## config.mk

```make
export PLATFORM = asap7
export DESIGN_NAME = seq_mult_hs
export DESIGN_NICKNAME = d
export VERILOG_FILES = /design/src/rtl/seq_mult_hs.sv
export SDC_FILE = /design/constraint.sdc
export NUM_CORES = 1
export LEC_CHECK = 0
export ABC_AREA = 1
export BUFFER_PORTS_ARGS = -buffer_cell BUFx2_ASAP7_75t_R
export CORE_UTILIZATION = 41
export CORNER = BC
export CTS_CLUSTER_DIAMETER = 50
export DETAILED_ROUTE_END_ITERATION = 7
export PLACE_DENSITY = 0.61
export SETUP_SLACK_MARGIN = 40.0
export SLEW_MARGIN = 40
export SYNTH_ARGS = -nofsm -noshare
export SYNTH_HDL_FRONTEND = slang
export SYNTH_SLANG_ARGS = --single-unit
```

## constraint.sdc

```tcl
# times in ps, capacitances in fF
create_clock -name topclock -period 525 [get_ports topclock]
set_clock_uncertainty 20 [all_clocks]
set_input_delay 105 -clock topclock [delete_from_list [all_inputs] [get_ports topclock]]
set_output_delay 105 -clock topclock [all_outputs]
set_load 2 [all_outputs]
```

## src/rtl/seq_mult_hs.sv

```systemverilog
// Shift-add sequential multiplier with start/busy/done handshake.
// One partial product per clock. In signed mode the operand magnitudes are
// multiplied and the product sign is applied once, in the final state.
module seq_mult_hs #(
    parameter int WIDTH = 4
) (
    input  logic                 topclock,
    input  logic                 topreset,
    input  logic                 start,
    input  logic                 signed_mode,
    input  logic [WIDTH-1:0]     multa,
    input  logic [WIDTH-1:0]     multb,
    output logic                 busy,
    output logic                 done,
    output logic [2*WIDTH-1:0]   topout
);

    localparam int CW = $clog2(WIDTH + 1);

    typedef enum logic [1:0] {
        IDLE,
        CALC,
        FIN
    } state_t;

    state_t               state;
    logic [2*WIDTH-1:0]   acc;
    logic [2*WIDTH-1:0]   mag_a;   // shifted left one place per CALC cycle
    logic [WIDTH-1:0]     mag_b;   // shifted right one place per CALC cycle
    logic [CW-1:0]        cnt;
    logic                 neg;

    logic [WIDTH-1:0]     abs_a;
    logic [WIDTH-1:0]     abs_b;
    logic                 sign_a;
    logic                 sign_b;

    // Operand magnitudes; -2^(WIDTH-1) maps to 2^(WIDTH-1), which still fits unsigned
    always_comb begin
        sign_a = signed_mode & multa[WIDTH-1];
        sign_b = signed_mode & multb[WIDTH-1];
        abs_a  = sign_a ? (~multa + WIDTH'(1)) : multa;
        abs_b  = sign_b ? (~multb + WIDTH'(1)) : multb;
    end

    // Control FSM and datapath; all outputs are registered
    always_ff @(posedge topclock) begin
        if (topreset) begin
            state  <= IDLE;
            busy   <= 1'b0;
            done   <= 1'b0;
            topout <= '0;
            acc    <= '0;
            mag_a  <= '0;
            mag_b  <= '0;
            cnt    <= '0;
            neg    <= 1'b0;
        end else begin
            done <= 1'b0;
            case (state)
                IDLE: begin
                    if (start) begin
                        mag_a <= {{WIDTH{1'b0}}, abs_a};
                        mag_b <= abs_b;
                        neg   <= sign_a ^ sign_b;
                        acc   <= '0;
                        cnt   <= '0;
                        busy  <= 1'b1;
                        state <= CALC;
                    end
                end
                CALC: begin
                    // mag_a/mag_b are pre-shifted, so bit 0 of mag_b is magB[cnt]
                    // and mag_a equals magA << cnt
                    if (mag_b[0]) begin
                        acc <= acc + mag_a;
                    end
                    mag_a <= mag_a << 1;
                    mag_b <= mag_b >> 1;
                    cnt   <= cnt + CW'(1);
                    if (cnt == CW'(WIDTH - 1)) begin
                        state <= FIN;
                    end
                end
                FIN: begin
                    topout <= neg ? (~acc + (2*WIDTH)'(1)) : acc;
                    done   <= 1'b1;
                    busy   <= 1'b0;
                    state  <= IDLE;
                end
                default: begin
                    busy  <= 1'b0;
                    state <= IDLE;
                end
            endcase
        end
    end

endmodule

```

==> flow_metrics.tcl, run 1 <==
set metrics [dict create \
    start_kind "flip-flop" \
    cp_slowest_cell "DFFHQNx1" \
    io_pins 22 \
    path_delay_family "flip-flops" \
    dpl.hpwl_um 427 \
    critical_path_class "reg2out" \
    yosys.area.top_type "DFFHQNx1" \
    wirelength_um 516 \
    leakage_nw 22.9 \
    drtIter0Drc 26 \
    gp_congestion 0.524 \
    whs_endpoint "topout[6]" \
    slew_viol_final 0 \
    synthToLayoutAreaGrowth_pct 10.4 \
    via_per_inst 5.80 \
    tns_ps 0 \
    r2r_cells 5 \
    pwr_density_cell_nw_per_um2 6150 \
    fin_area_um2 35.8 \
    r2r_setup_slack_ps 325 \
    synth_top_area_share_pct 32.4 \
    hold_class "reg2reg" \
    ant_nets 0 \
    synth_fa_ha_area_share_pct 0.630 \
    reg2reg_to "mag_a[3]" \
    grt_max_degree 29 \
    syn_inst 258 \
    grt_usage_pct 5.66 \
    synth-simple-area-share_pct 21.6 \
    clk_path_buf_depth 2 \
    via_count 1985 \
    drive_above_1_share_pct 36.7 \
    cts_setup_buffers 0 \
    drv_cap 0 \
    yosysSeqAreaShare_pct 32.4 \
    end_kind "primary output" \
    die-height_um 10.9 \
    synth_comb_area_leader "compound AO/OA/AOI/OAI gates" \
    crit_chain "INVx1, BUFx2" \
    max_clock_freq_mhz 4380 \
    drt_pass1_iterations 2 \
    dieArea_um2 119 \
    finalSetupViolations 0 \
    antennaDiodeCount 0 \
    crit-reg2reg-launch "state[1]" \
    worst_slack_ps 297 \
    outcome "finished clean" \
    drc 0 \
    clkSlewWorstSetupHoldPaths_ps 26 \
    relSlewSlack_pct 78.3 \
    m2Wirelength_um 221 \
    io_buffer_count 21 \
    synthFlopType "DFFHQNx1" \
    clk_latency_ps 40 \
    postCtsResizedCells 0 \
    rsz0062_at_grt "no" \
    max_stage_delay_ps 43 \
    num_rows 32 \
    worstMarginPinSlew_ps 69.5 \
    crit_fanout 2 \
    post-place-ws_ps 259 \
    root_buffer "BUFx2" \
    start_util_pct 42.3 \
    holdPathStages 2 \
    critPathBufInv 2 \
    placed_cell_area_um2 34.8 \
    n_fill_cell 434 \
    cp_data_arrival_time_ps 103 \
    finalCriticalPeriod_ps 228 \
    cts_max_level 2 \
    synth_area_um2 32.4 \
    die_w_um 10.9 \
    worstPathRequired_ps 400 \
    ys_types 32 \
    finalCritPeriodShare_pct 43.5 \
    hold_start "topout[6]" \
    grt_pass1_vias 1982 \
    m4_length_um 23 \
    synth.top_cells.by_area "DFFHQNx1 32%, XOR2x2 5.4%, INVx1 5.1%" \
    finalNetCount 290 \
    grt_pass1_wl_um 873 \
    cts_buffers 5 \
    finalPower_mw 0.220 \
    synthArstFlopShare_pct 0 \
    cts_hold_buffers 0 \
    cts_tree "done" \
    peakVddDrop_v 0.00175 \
    grt-ovfl-total 0 \
    synth_compound_area_share_pct 25.4 \
    core_area_um2 76.5 \
    synth-seq-cells 36 \
    avgSynthCellArea_um2 0.126 \
    synth_xor_area_share_pct 9.99 \
    wl_m3_um 259 \
    synth_nets 271 \
    yosys_warnings 1 \
    hold_violations 0 \
    post_drt_wl_per_cell_um 1.51 \
    cts_sinks 36 \
]
report_power, final:
part	internal, mW	total [mW]	switching (mW)
clock network	0.0403	0.0781	0.0378
registers	0.106	0.110	0.00349
logic	0.0149	0.0321	0.0171
cells in the final DEF, fill, tap and decap left out, drive strengths merged, types with 2 or more instances in the layout:
cell / netlist / final
AND2: 12 / 12
BUF: 9 / 28
OAI21: 14 / 14
XNOR2: 9 / 9
INV: 47 / 48
DFFHQN: 36 / 36
AND3: 9 / 9
NOR2: 22 / 22
XOR2: 11 / 11
NAND2: 20 / 20
OA21: 16 / 16
AOI22: 2 / 2
AO22: 2 / 2
AO32: 8 / 8
NAND3: 2 / 2
OR4: 2 / 2
AOI21: 9 / 9
OA211: 8 / 8
AO21: 17 / 17
per-stage QoR:
stage / cells / hold slack (ps) / util (%)
after detailed placement: 334 / 26.5 / 45.5
after CTS: 342 / 27.2 / 46.7
after floorplan: 258 / 24.1 / -
final: 342 / 26.8 / 46.7
after global placement: 334 / 25.4 / 45.5
after global routing: 342 / 30.0 / 46.7
cells in the mapped netlist, drive strengths merged, types with 2 or more instances:
library cell,instances
AND2,12
AND3,9
AO21,17
AO22,2
AO32,8
AOI21,9
AOI22,2
BUF,9
DFFHQN,36
INV,47
NAND2,20
NAND3,2
NOR2,22
OA21,16
OA211,8
OAI21,14
OR4,2
XNOR2,9
XOR2,11
worst min-delay path, stage by stage, from the launching register on:
cell and delay (ps):
DFFHQNx1 40, AO21x1 15, AOI21x1 5
final cells by class:
class                      count  area (um^2)  share of cell area, %
multi-input combinational    166         18.6                   52.1
tap                           64         1.87                   5.22
timing repair buffer          21         1.53                   4.28
sequential                    36         10.5                   29.4
inverter                      47         2.29                   6.40
clock buffer                   7        0.831                   2.32
clock inverter                 1        0.102                  0.285
state kept, by name, summed over array words and instances, names as in the netlist:
| signal | cells |
|---|---|
| acc | 8 |
| busy | 1 |
| cnt | 3 |
| done | 1 |
| mag_a | 8 |
| mag_b | 4 |
| neg | 1 |
| state | 2 |
| topout | 8 |
how the worst max path moves through the flow:
stage | start | endpoint | cells after the start
final | topout[6] | topout[6] | 2
after global routing | topout[4] | topout[4] | 2
after CTS | topout[6] | topout[6] | 2
after detailed placement | topreset | acc[0] | 5
after global placement | topreset | acc[0] | 5
after floorplan | topreset | acc[0] | 5
cell families after synthesis:
logic type	after synthesis
compound gates	76
xor+xnor	20
fa+ha+maj	1
buf+inv	56
flops	36
simple gates	69
metal layers:
| metal | share of wire (%) | global-route usage, % | vias to the layer above |
|---|---|---|---|
| M4 | 4.5 | 1.87 | 8 |
| M7 | 0 | 0 | - |
| M1 | - | - | 869 |
| M6 | 0 | 0 | 0 |
| M5 | 2.1 | 1.60 | 0 |
| M2 | 43 | 12.1 | 1054 |
| M3 | 50 | 11.8 | 54 |
Note: power is estimated with default switching activity, not from simulation.
==> run 2, diff against run 1 <==
--- a/config.mk
+++ b/config.mk
@@ -11,7 +11,7 @@
 export CORNER = BC
 export CTS_CLUSTER_DIAMETER = 50
 export DETAILED_ROUTE_END_ITERATION = 7
-export PLACE_DENSITY = 0.61
+export PLACE_DENSITY = 0.64
 export SETUP_SLACK_MARGIN = 40.0
 export SLEW_MARGIN = 40
 export SYNTH_ARGS = -nofsm -noshare
==> constraint.sdc (replaced) <==
# times in ps, capacitances in fF
create_clock -name topclock -period 190 [get_ports topclock]
set_clock_uncertainty 20 [all_clocks]
set_input_delay 38 -clock topclock [delete_from_list [all_inputs] [get_ports topclock]]
set_output_delay 38 -clock topclock [all_outputs]
set_load 2 [all_outputs]
==> run 2 against run 1 <==
  * Core utilization is 6.5 points higher
  * Global-route usage is 0.49 points higher
  * Sequential cell count stayed put
  * Register-to-register slack worse by 320 ps
  * First-iteration DRC count is 23% lower
  * Critical endpoint is now acc[4]
  * Highest routed layer unchanged
==> flow_metrics.tcl, run 2 (same netlist as run 1, synthesis figures left out) <==
set metrics [dict create \
    top_layer_used "M5" \
    cp_data_arrival_time_ps 193 \
    clk_path_buf_depth 2 \
    finalPower_mw 0.600 \
    worstSetupEndpoint "acc[4]" \
    m4_length_um 32 \
    clk_latency_ps 40 \
    grt-ovfl-total 0 \
    io_buffer_count 21 \
    cts_tree "done" \
    drc 0 \
    hold_class "in2reg" \
    pwr_density_cell_nw_per_um2 14700 \
    final_util_pct 53.2 \
    reg2reg_to "acc[4]" \
    relSlewSlack_pct 83.9 \
    m2Wirelength_um 243 \
    via_count 2227 \
    crit_fanout 5 \
    grt_pass1_wl_um 945 \
    r2r_cells 6 \
    root_buffer "BUFx2" \
    rsz0062_at_grt "yes" \
    core_area_um2 76.5 \
    final_cell_mix "44 x BUFx3, 34 x INVx1, 33 x DFFHQNx1" \
    seqCellArea_um2 10.5 \
    start_util_pct 42.3 \
    drt_pass1_iterations 2 \
    dpl.hpwl_um 423 \
    dieArea_um2 119 \
    leakage_nw 29.3 \
    cts_max_level 2 \
    wl_m3_um 266 \
    peakVddDrop_v 0.00380 \
    antennaDiodeCount 0 \
    r2r_setup_slack_ps 6 \
    finalCriticalPeriod_ps 184 \
    end_kind "flip-flop" \
    finalNetCount 335 \
    drive_above_1_share_pct 49.2 \
    finalSetupViolations 0 \
    grt_max_degree 15 \
    post_drt_wl_per_cell_um 1.44 \
    outcome "finished clean" \
    cts_sinks 36 \
    hold_violations 0 \
    holdPathStages 3 \
    num_rows 32 \
    via_per_inst 5.75 \
    cts_buffers 5 \
    ant_nets 0 \
    drv_cap 0 \
    crit-reg2reg-launch "acc[0]" \
    max_clock_freq_mhz 5430 \
    n_fill_cell 409 \
    clkSlewWorstSetupHoldPaths_ps 27 \
    drtIter0Drc 20 \
    grt_usage_pct 6.15 \
    grt_pass1_vias 2149 \
    die-height_um 10.9 \
    instances_no_fill 387 \
    die_w_um 10.9 \
    start_kind "flip-flop" \
    worstMarginPinSlew_ps 51.5 \
    critical_path_class "reg2reg" \
    crit_path_start "acc[0]" \
    wirelength_um 556 \
    finalCritPeriodShare_pct 96.9 \
    gp_congestion 0.521 \
    worstPathRequired_ps 199 \
    multi_input_area_um2 19.0 \
    place_inst 349 \
    reg_top3 "acc x8, mag_a x8, topout x8" \
    layout_commonest_cell "BUFx3" \
    io_pins 22 \
    slew_viol_final 0 \
    synthToLayoutAreaGrowth_pct 25.7 \
]
## run 2: routing by layer
layer / GRT usage [%] / up-vias
M5: 2.12 / 0
M7: 0 / -
M3: 12.0 / 74
M6: 0 / 0
M4: 1.77 / 11
M2: 14.1 / 1183
M1: - / 959
## run 2: per-stage QoR
stage / worst slack, ps / hold slack, ps / setup TNS, ps / instance area (um^2)
floorplan: 6.90 / 23.2 / 0 / 32.7
global placement: 4.40 / 24.4 / 0 / 36.5
detailed placement: 2.81 / 24.7 / 0 / 36.5
CTS: 6.42 / 2.00 / 0 / 39.6
global route: -1.16 / 1.05 / -1.16 / 40.7
finish: 5.92 / 1.40 / 0 / 40.7
## run 2: worst max-delay path, cell delays in order, from the launching register on
cell and delay [ps]:
DFFHQNx2 56, NOR2x2 12, FAx1 30, BUFx3 21, OAI21x1 9, AO21x1 18, OAI21x1 9
## run 2: final cells by class
class | instances | area share [%]
Inverter | 47 | 6.01
Sequential cell | 36 | 25.9
Clock buffer | 8 | 1.83
Timing Repair Buffer | 65 | 15.0
Tap cell | 64 | 4.58
Multi-Input combinational cell | 166 | 46.6
Timing Repair inverter | 1 | 0.143
## run 2: worst min path at each step
stage,from,to
floorplan,cnt[1],cnt[1]
global placement,cnt[1],cnt[1]
detailed placement,cnt[1],cnt[1]
CTS,start,busy
global route,start,busy
finish,start,busy
## run 2: power breakdown
part / total, mW / internal, mW / switching (mW) / leakage (nW)
Clock: 0.181 / 0.0842 / 0.0969 / 0.533
Combinational: 0.118 / 0.0609 / 0.0568 / 22.8
Sequential: 0.301 / 0.294 / 0.00752 / 6.04
## run 2: timing repair
| action | CTS | global route |
|---|---|---|
| pin swaps | 21 | 10 |
| setup buffers | 18 | 10 |
| hold buffers | 0 | 0 |
| endpoints found under the setup margin | 44 | 43 |
| cloned | 2 | 0 |
| resized for setup | 20 | 8 |
==> run 3, diff against run 2 <==
--- a/config.mk
+++ b/config.mk
@@ -11,9 +11,9 @@
 export CORNER = BC
 export CTS_CLUSTER_DIAMETER = 50
 export DETAILED_ROUTE_END_ITERATION = 7
-export PLACE_DENSITY = 0.64
+export PLACE_DENSITY = 0.7
 export SETUP_SLACK_MARGIN = 40.0
-export SLEW_MARGIN = 40
+export SLEW_MARGIN = 20
 export SYNTH_ARGS = -nofsm -noshare
 export SYNTH_HDL_FRONTEND = slang
 export SYNTH_SLANG_ARGS = --single-unit
==> run 3 against run 2 <==
  * Clock power fell by 8%
  * Die area did not move
  * Clock-buffer cell count stayed put
  * Highest routed layer unchanged
==> flow_metrics.tcl, run 3 (same netlist as run 1, synthesis figures left out) <==
set metrics [dict create \
    worstMarginPinSlew_ps 38.2 \
    clk_path_buf_depth 2 \
    drive_above_1_share_pct 52.0 \
    leakage_nw 30.9 \
    via_count 2256 \
    pwr_density_cell_nw_per_um2 14200 \
    final_cell_mix "46 x BUFx3, 33 x INVx1, 30 x DFFHQNx1" \
    finalSetupViolations 0 \
    drtIter0Drc 28 \
    outcome "finished clean" \
    crit-reg2reg-launch "acc[0]" \
    hold_class "in2reg" \
    cts_hold_buffers 0 \
    gp_congestion 0.520 \
    reg2reg_to "topout[5]" \
    crit_path_start "acc[0]" \
    via_per_inst 5.71 \
    cts_buffers 5 \
    synthToLayoutAreaGrowth_pct 29.4 \
    start_util_pct 42.3 \
    r2r_setup_slack_ps 14 \
    grt_max_degree 18 \
    cts_sinks 36 \
    finalNetCount 343 \
    cp_data_arrival_time_ps 191 \
    die-height_um 10.9 \
    worstSetupEndpoint "topout[5]" \
    final_util_pct 54.8 \
    post_drt_wl_per_cell_um 1.42 \
    num_rows 32 \
    tns_ps 0 \
    die_w_um 10.9 \
    dpl.hpwl_um 411 \
    grt_pass1_wl_um 933 \
    rsz0062_at_grt "yes" \
    clk_latency_ps 38 \
    crit_fanout 3 \
    clkSlewWorstSetupHoldPaths_ps 27 \
    root_buffer "BUFx2" \
    dieArea_um2 119 \
    drt_pass1_iterations 2 \
    slew_viol_final 0 \
    drc 0 \
    grt_pass1_vias 2183 \
    start_kind "flip-flop" \
    r2r_cells 6 \
    critical_path_class "reg2reg" \
    max_clock_freq_mhz 5690 \
    io_pins 22 \
    antennaDiodeCount 0 \
    wirelength_um 562 \
    cts_tree "done" \
    peakVddDrop_v 0.00382 \
    io_buffer_count 21 \
    drv_cap 0 \
    finalCriticalPeriod_ps 176 \
    reg_top3 "acc x8, mag_a x8, topout x8" \
    cts_max_level 2 \
    finalCritPeriodShare_pct 92.6 \
    layout_commonest_cell "BUFx3" \
    core_area_um2 76.5 \
    grt_usage_pct 6.01 \
    end_kind "flip-flop" \
    ant_nets 0 \
    hold_violations 0 \
    worstPathRequired_ps 205 \
    grt-ovfl-total 0 \
    relSlewSlack_pct 88.1 \
]
## run 3: cell types whose count changed in the layout (fill, tap and decap cells not counted), moves of 2 or more
| cell | previous run | this run |
|---|---|---|
| BUFx6f | 10 | 16 |
| BUFx4f | 0 | 3 |
| DFFHQNx1 | 33 | 30 |
| DFFHQNx2 | 3 | 6 |
| BUFx3 | 44 | 46 |
## run 3: cell type report
class / count / area [um^2]
fillers: 397 / 34.6
multi-input cells: 166 / 19.1
flip-flops and latches: 36 / 10.6
repair buffers: 74 / 7.28
inverters: 47 / 2.43
well taps: 64 / 1.87
clock buffers: 8 / 0.671
## run 3: worst max-delay path, stage by stage, from the launching register on
cell	delay [ps]
DFFHQNx2	55
NAND2x1	16
NOR2x1	16
NAND3x1	17
NAND2x1	9
XOR2x2	24
OA21x2	15
## run 3: metal layers
metal	track usage [%]	up-vias	routed length, um
M1	-	977	-
M2	13.8	1197	237
M3	12.0	76	282
M4	1.67	6	31
M5	1.70	0	11
M6	0	0	0
M7	0	-	0
## run 3: worst min-delay path by stage
stage	startpoint	end	slack (ps)	cells after the start
after floorplan	cnt[1]	cnt[1]	23	2
after global placement	cnt[1]	cnt[1]	25	2
after detailed placement	cnt[1]	cnt[1]	25	2
after CTS	start	busy	3	3
after global routing	start	busy	3	3
final	start	busy	4	3
## run 3: stage by stage
step / area, um^2 / hold WS (ps) / setup slack [ps] / power, mW / cells
floorplan: 32.7 / 23.2 / 6.90 / 0.393 / 258
global placement: 36.2 / 24.6 / 1.86 / 0.410 / 347
detailed placement: 36.2 / 25.2 / 0.605 / 0.411 / 347
CTS: 40.8 / 3.11 / 13.7 / 0.588 / 388
global route: 41.9 / 2.61 / 7.89 / 0.609 / 395
finish: 41.9 / 3.97 / 14.1 / 0.595 / 395
## run 3: repair_timing
action	4_1_cts	5_1_grt
pin swaps	23	9
setup buffers	32	7
setup endpoints to repair	43	44
gates cloned	1	0
resized for setup	29	11
## run 3: report_power, final
group          internal, mW  switching, mW
Combinational        0.0673         0.0576
Sequential            0.294        0.00903
Clock                0.0674         0.0992
Total                 0.429          0.166
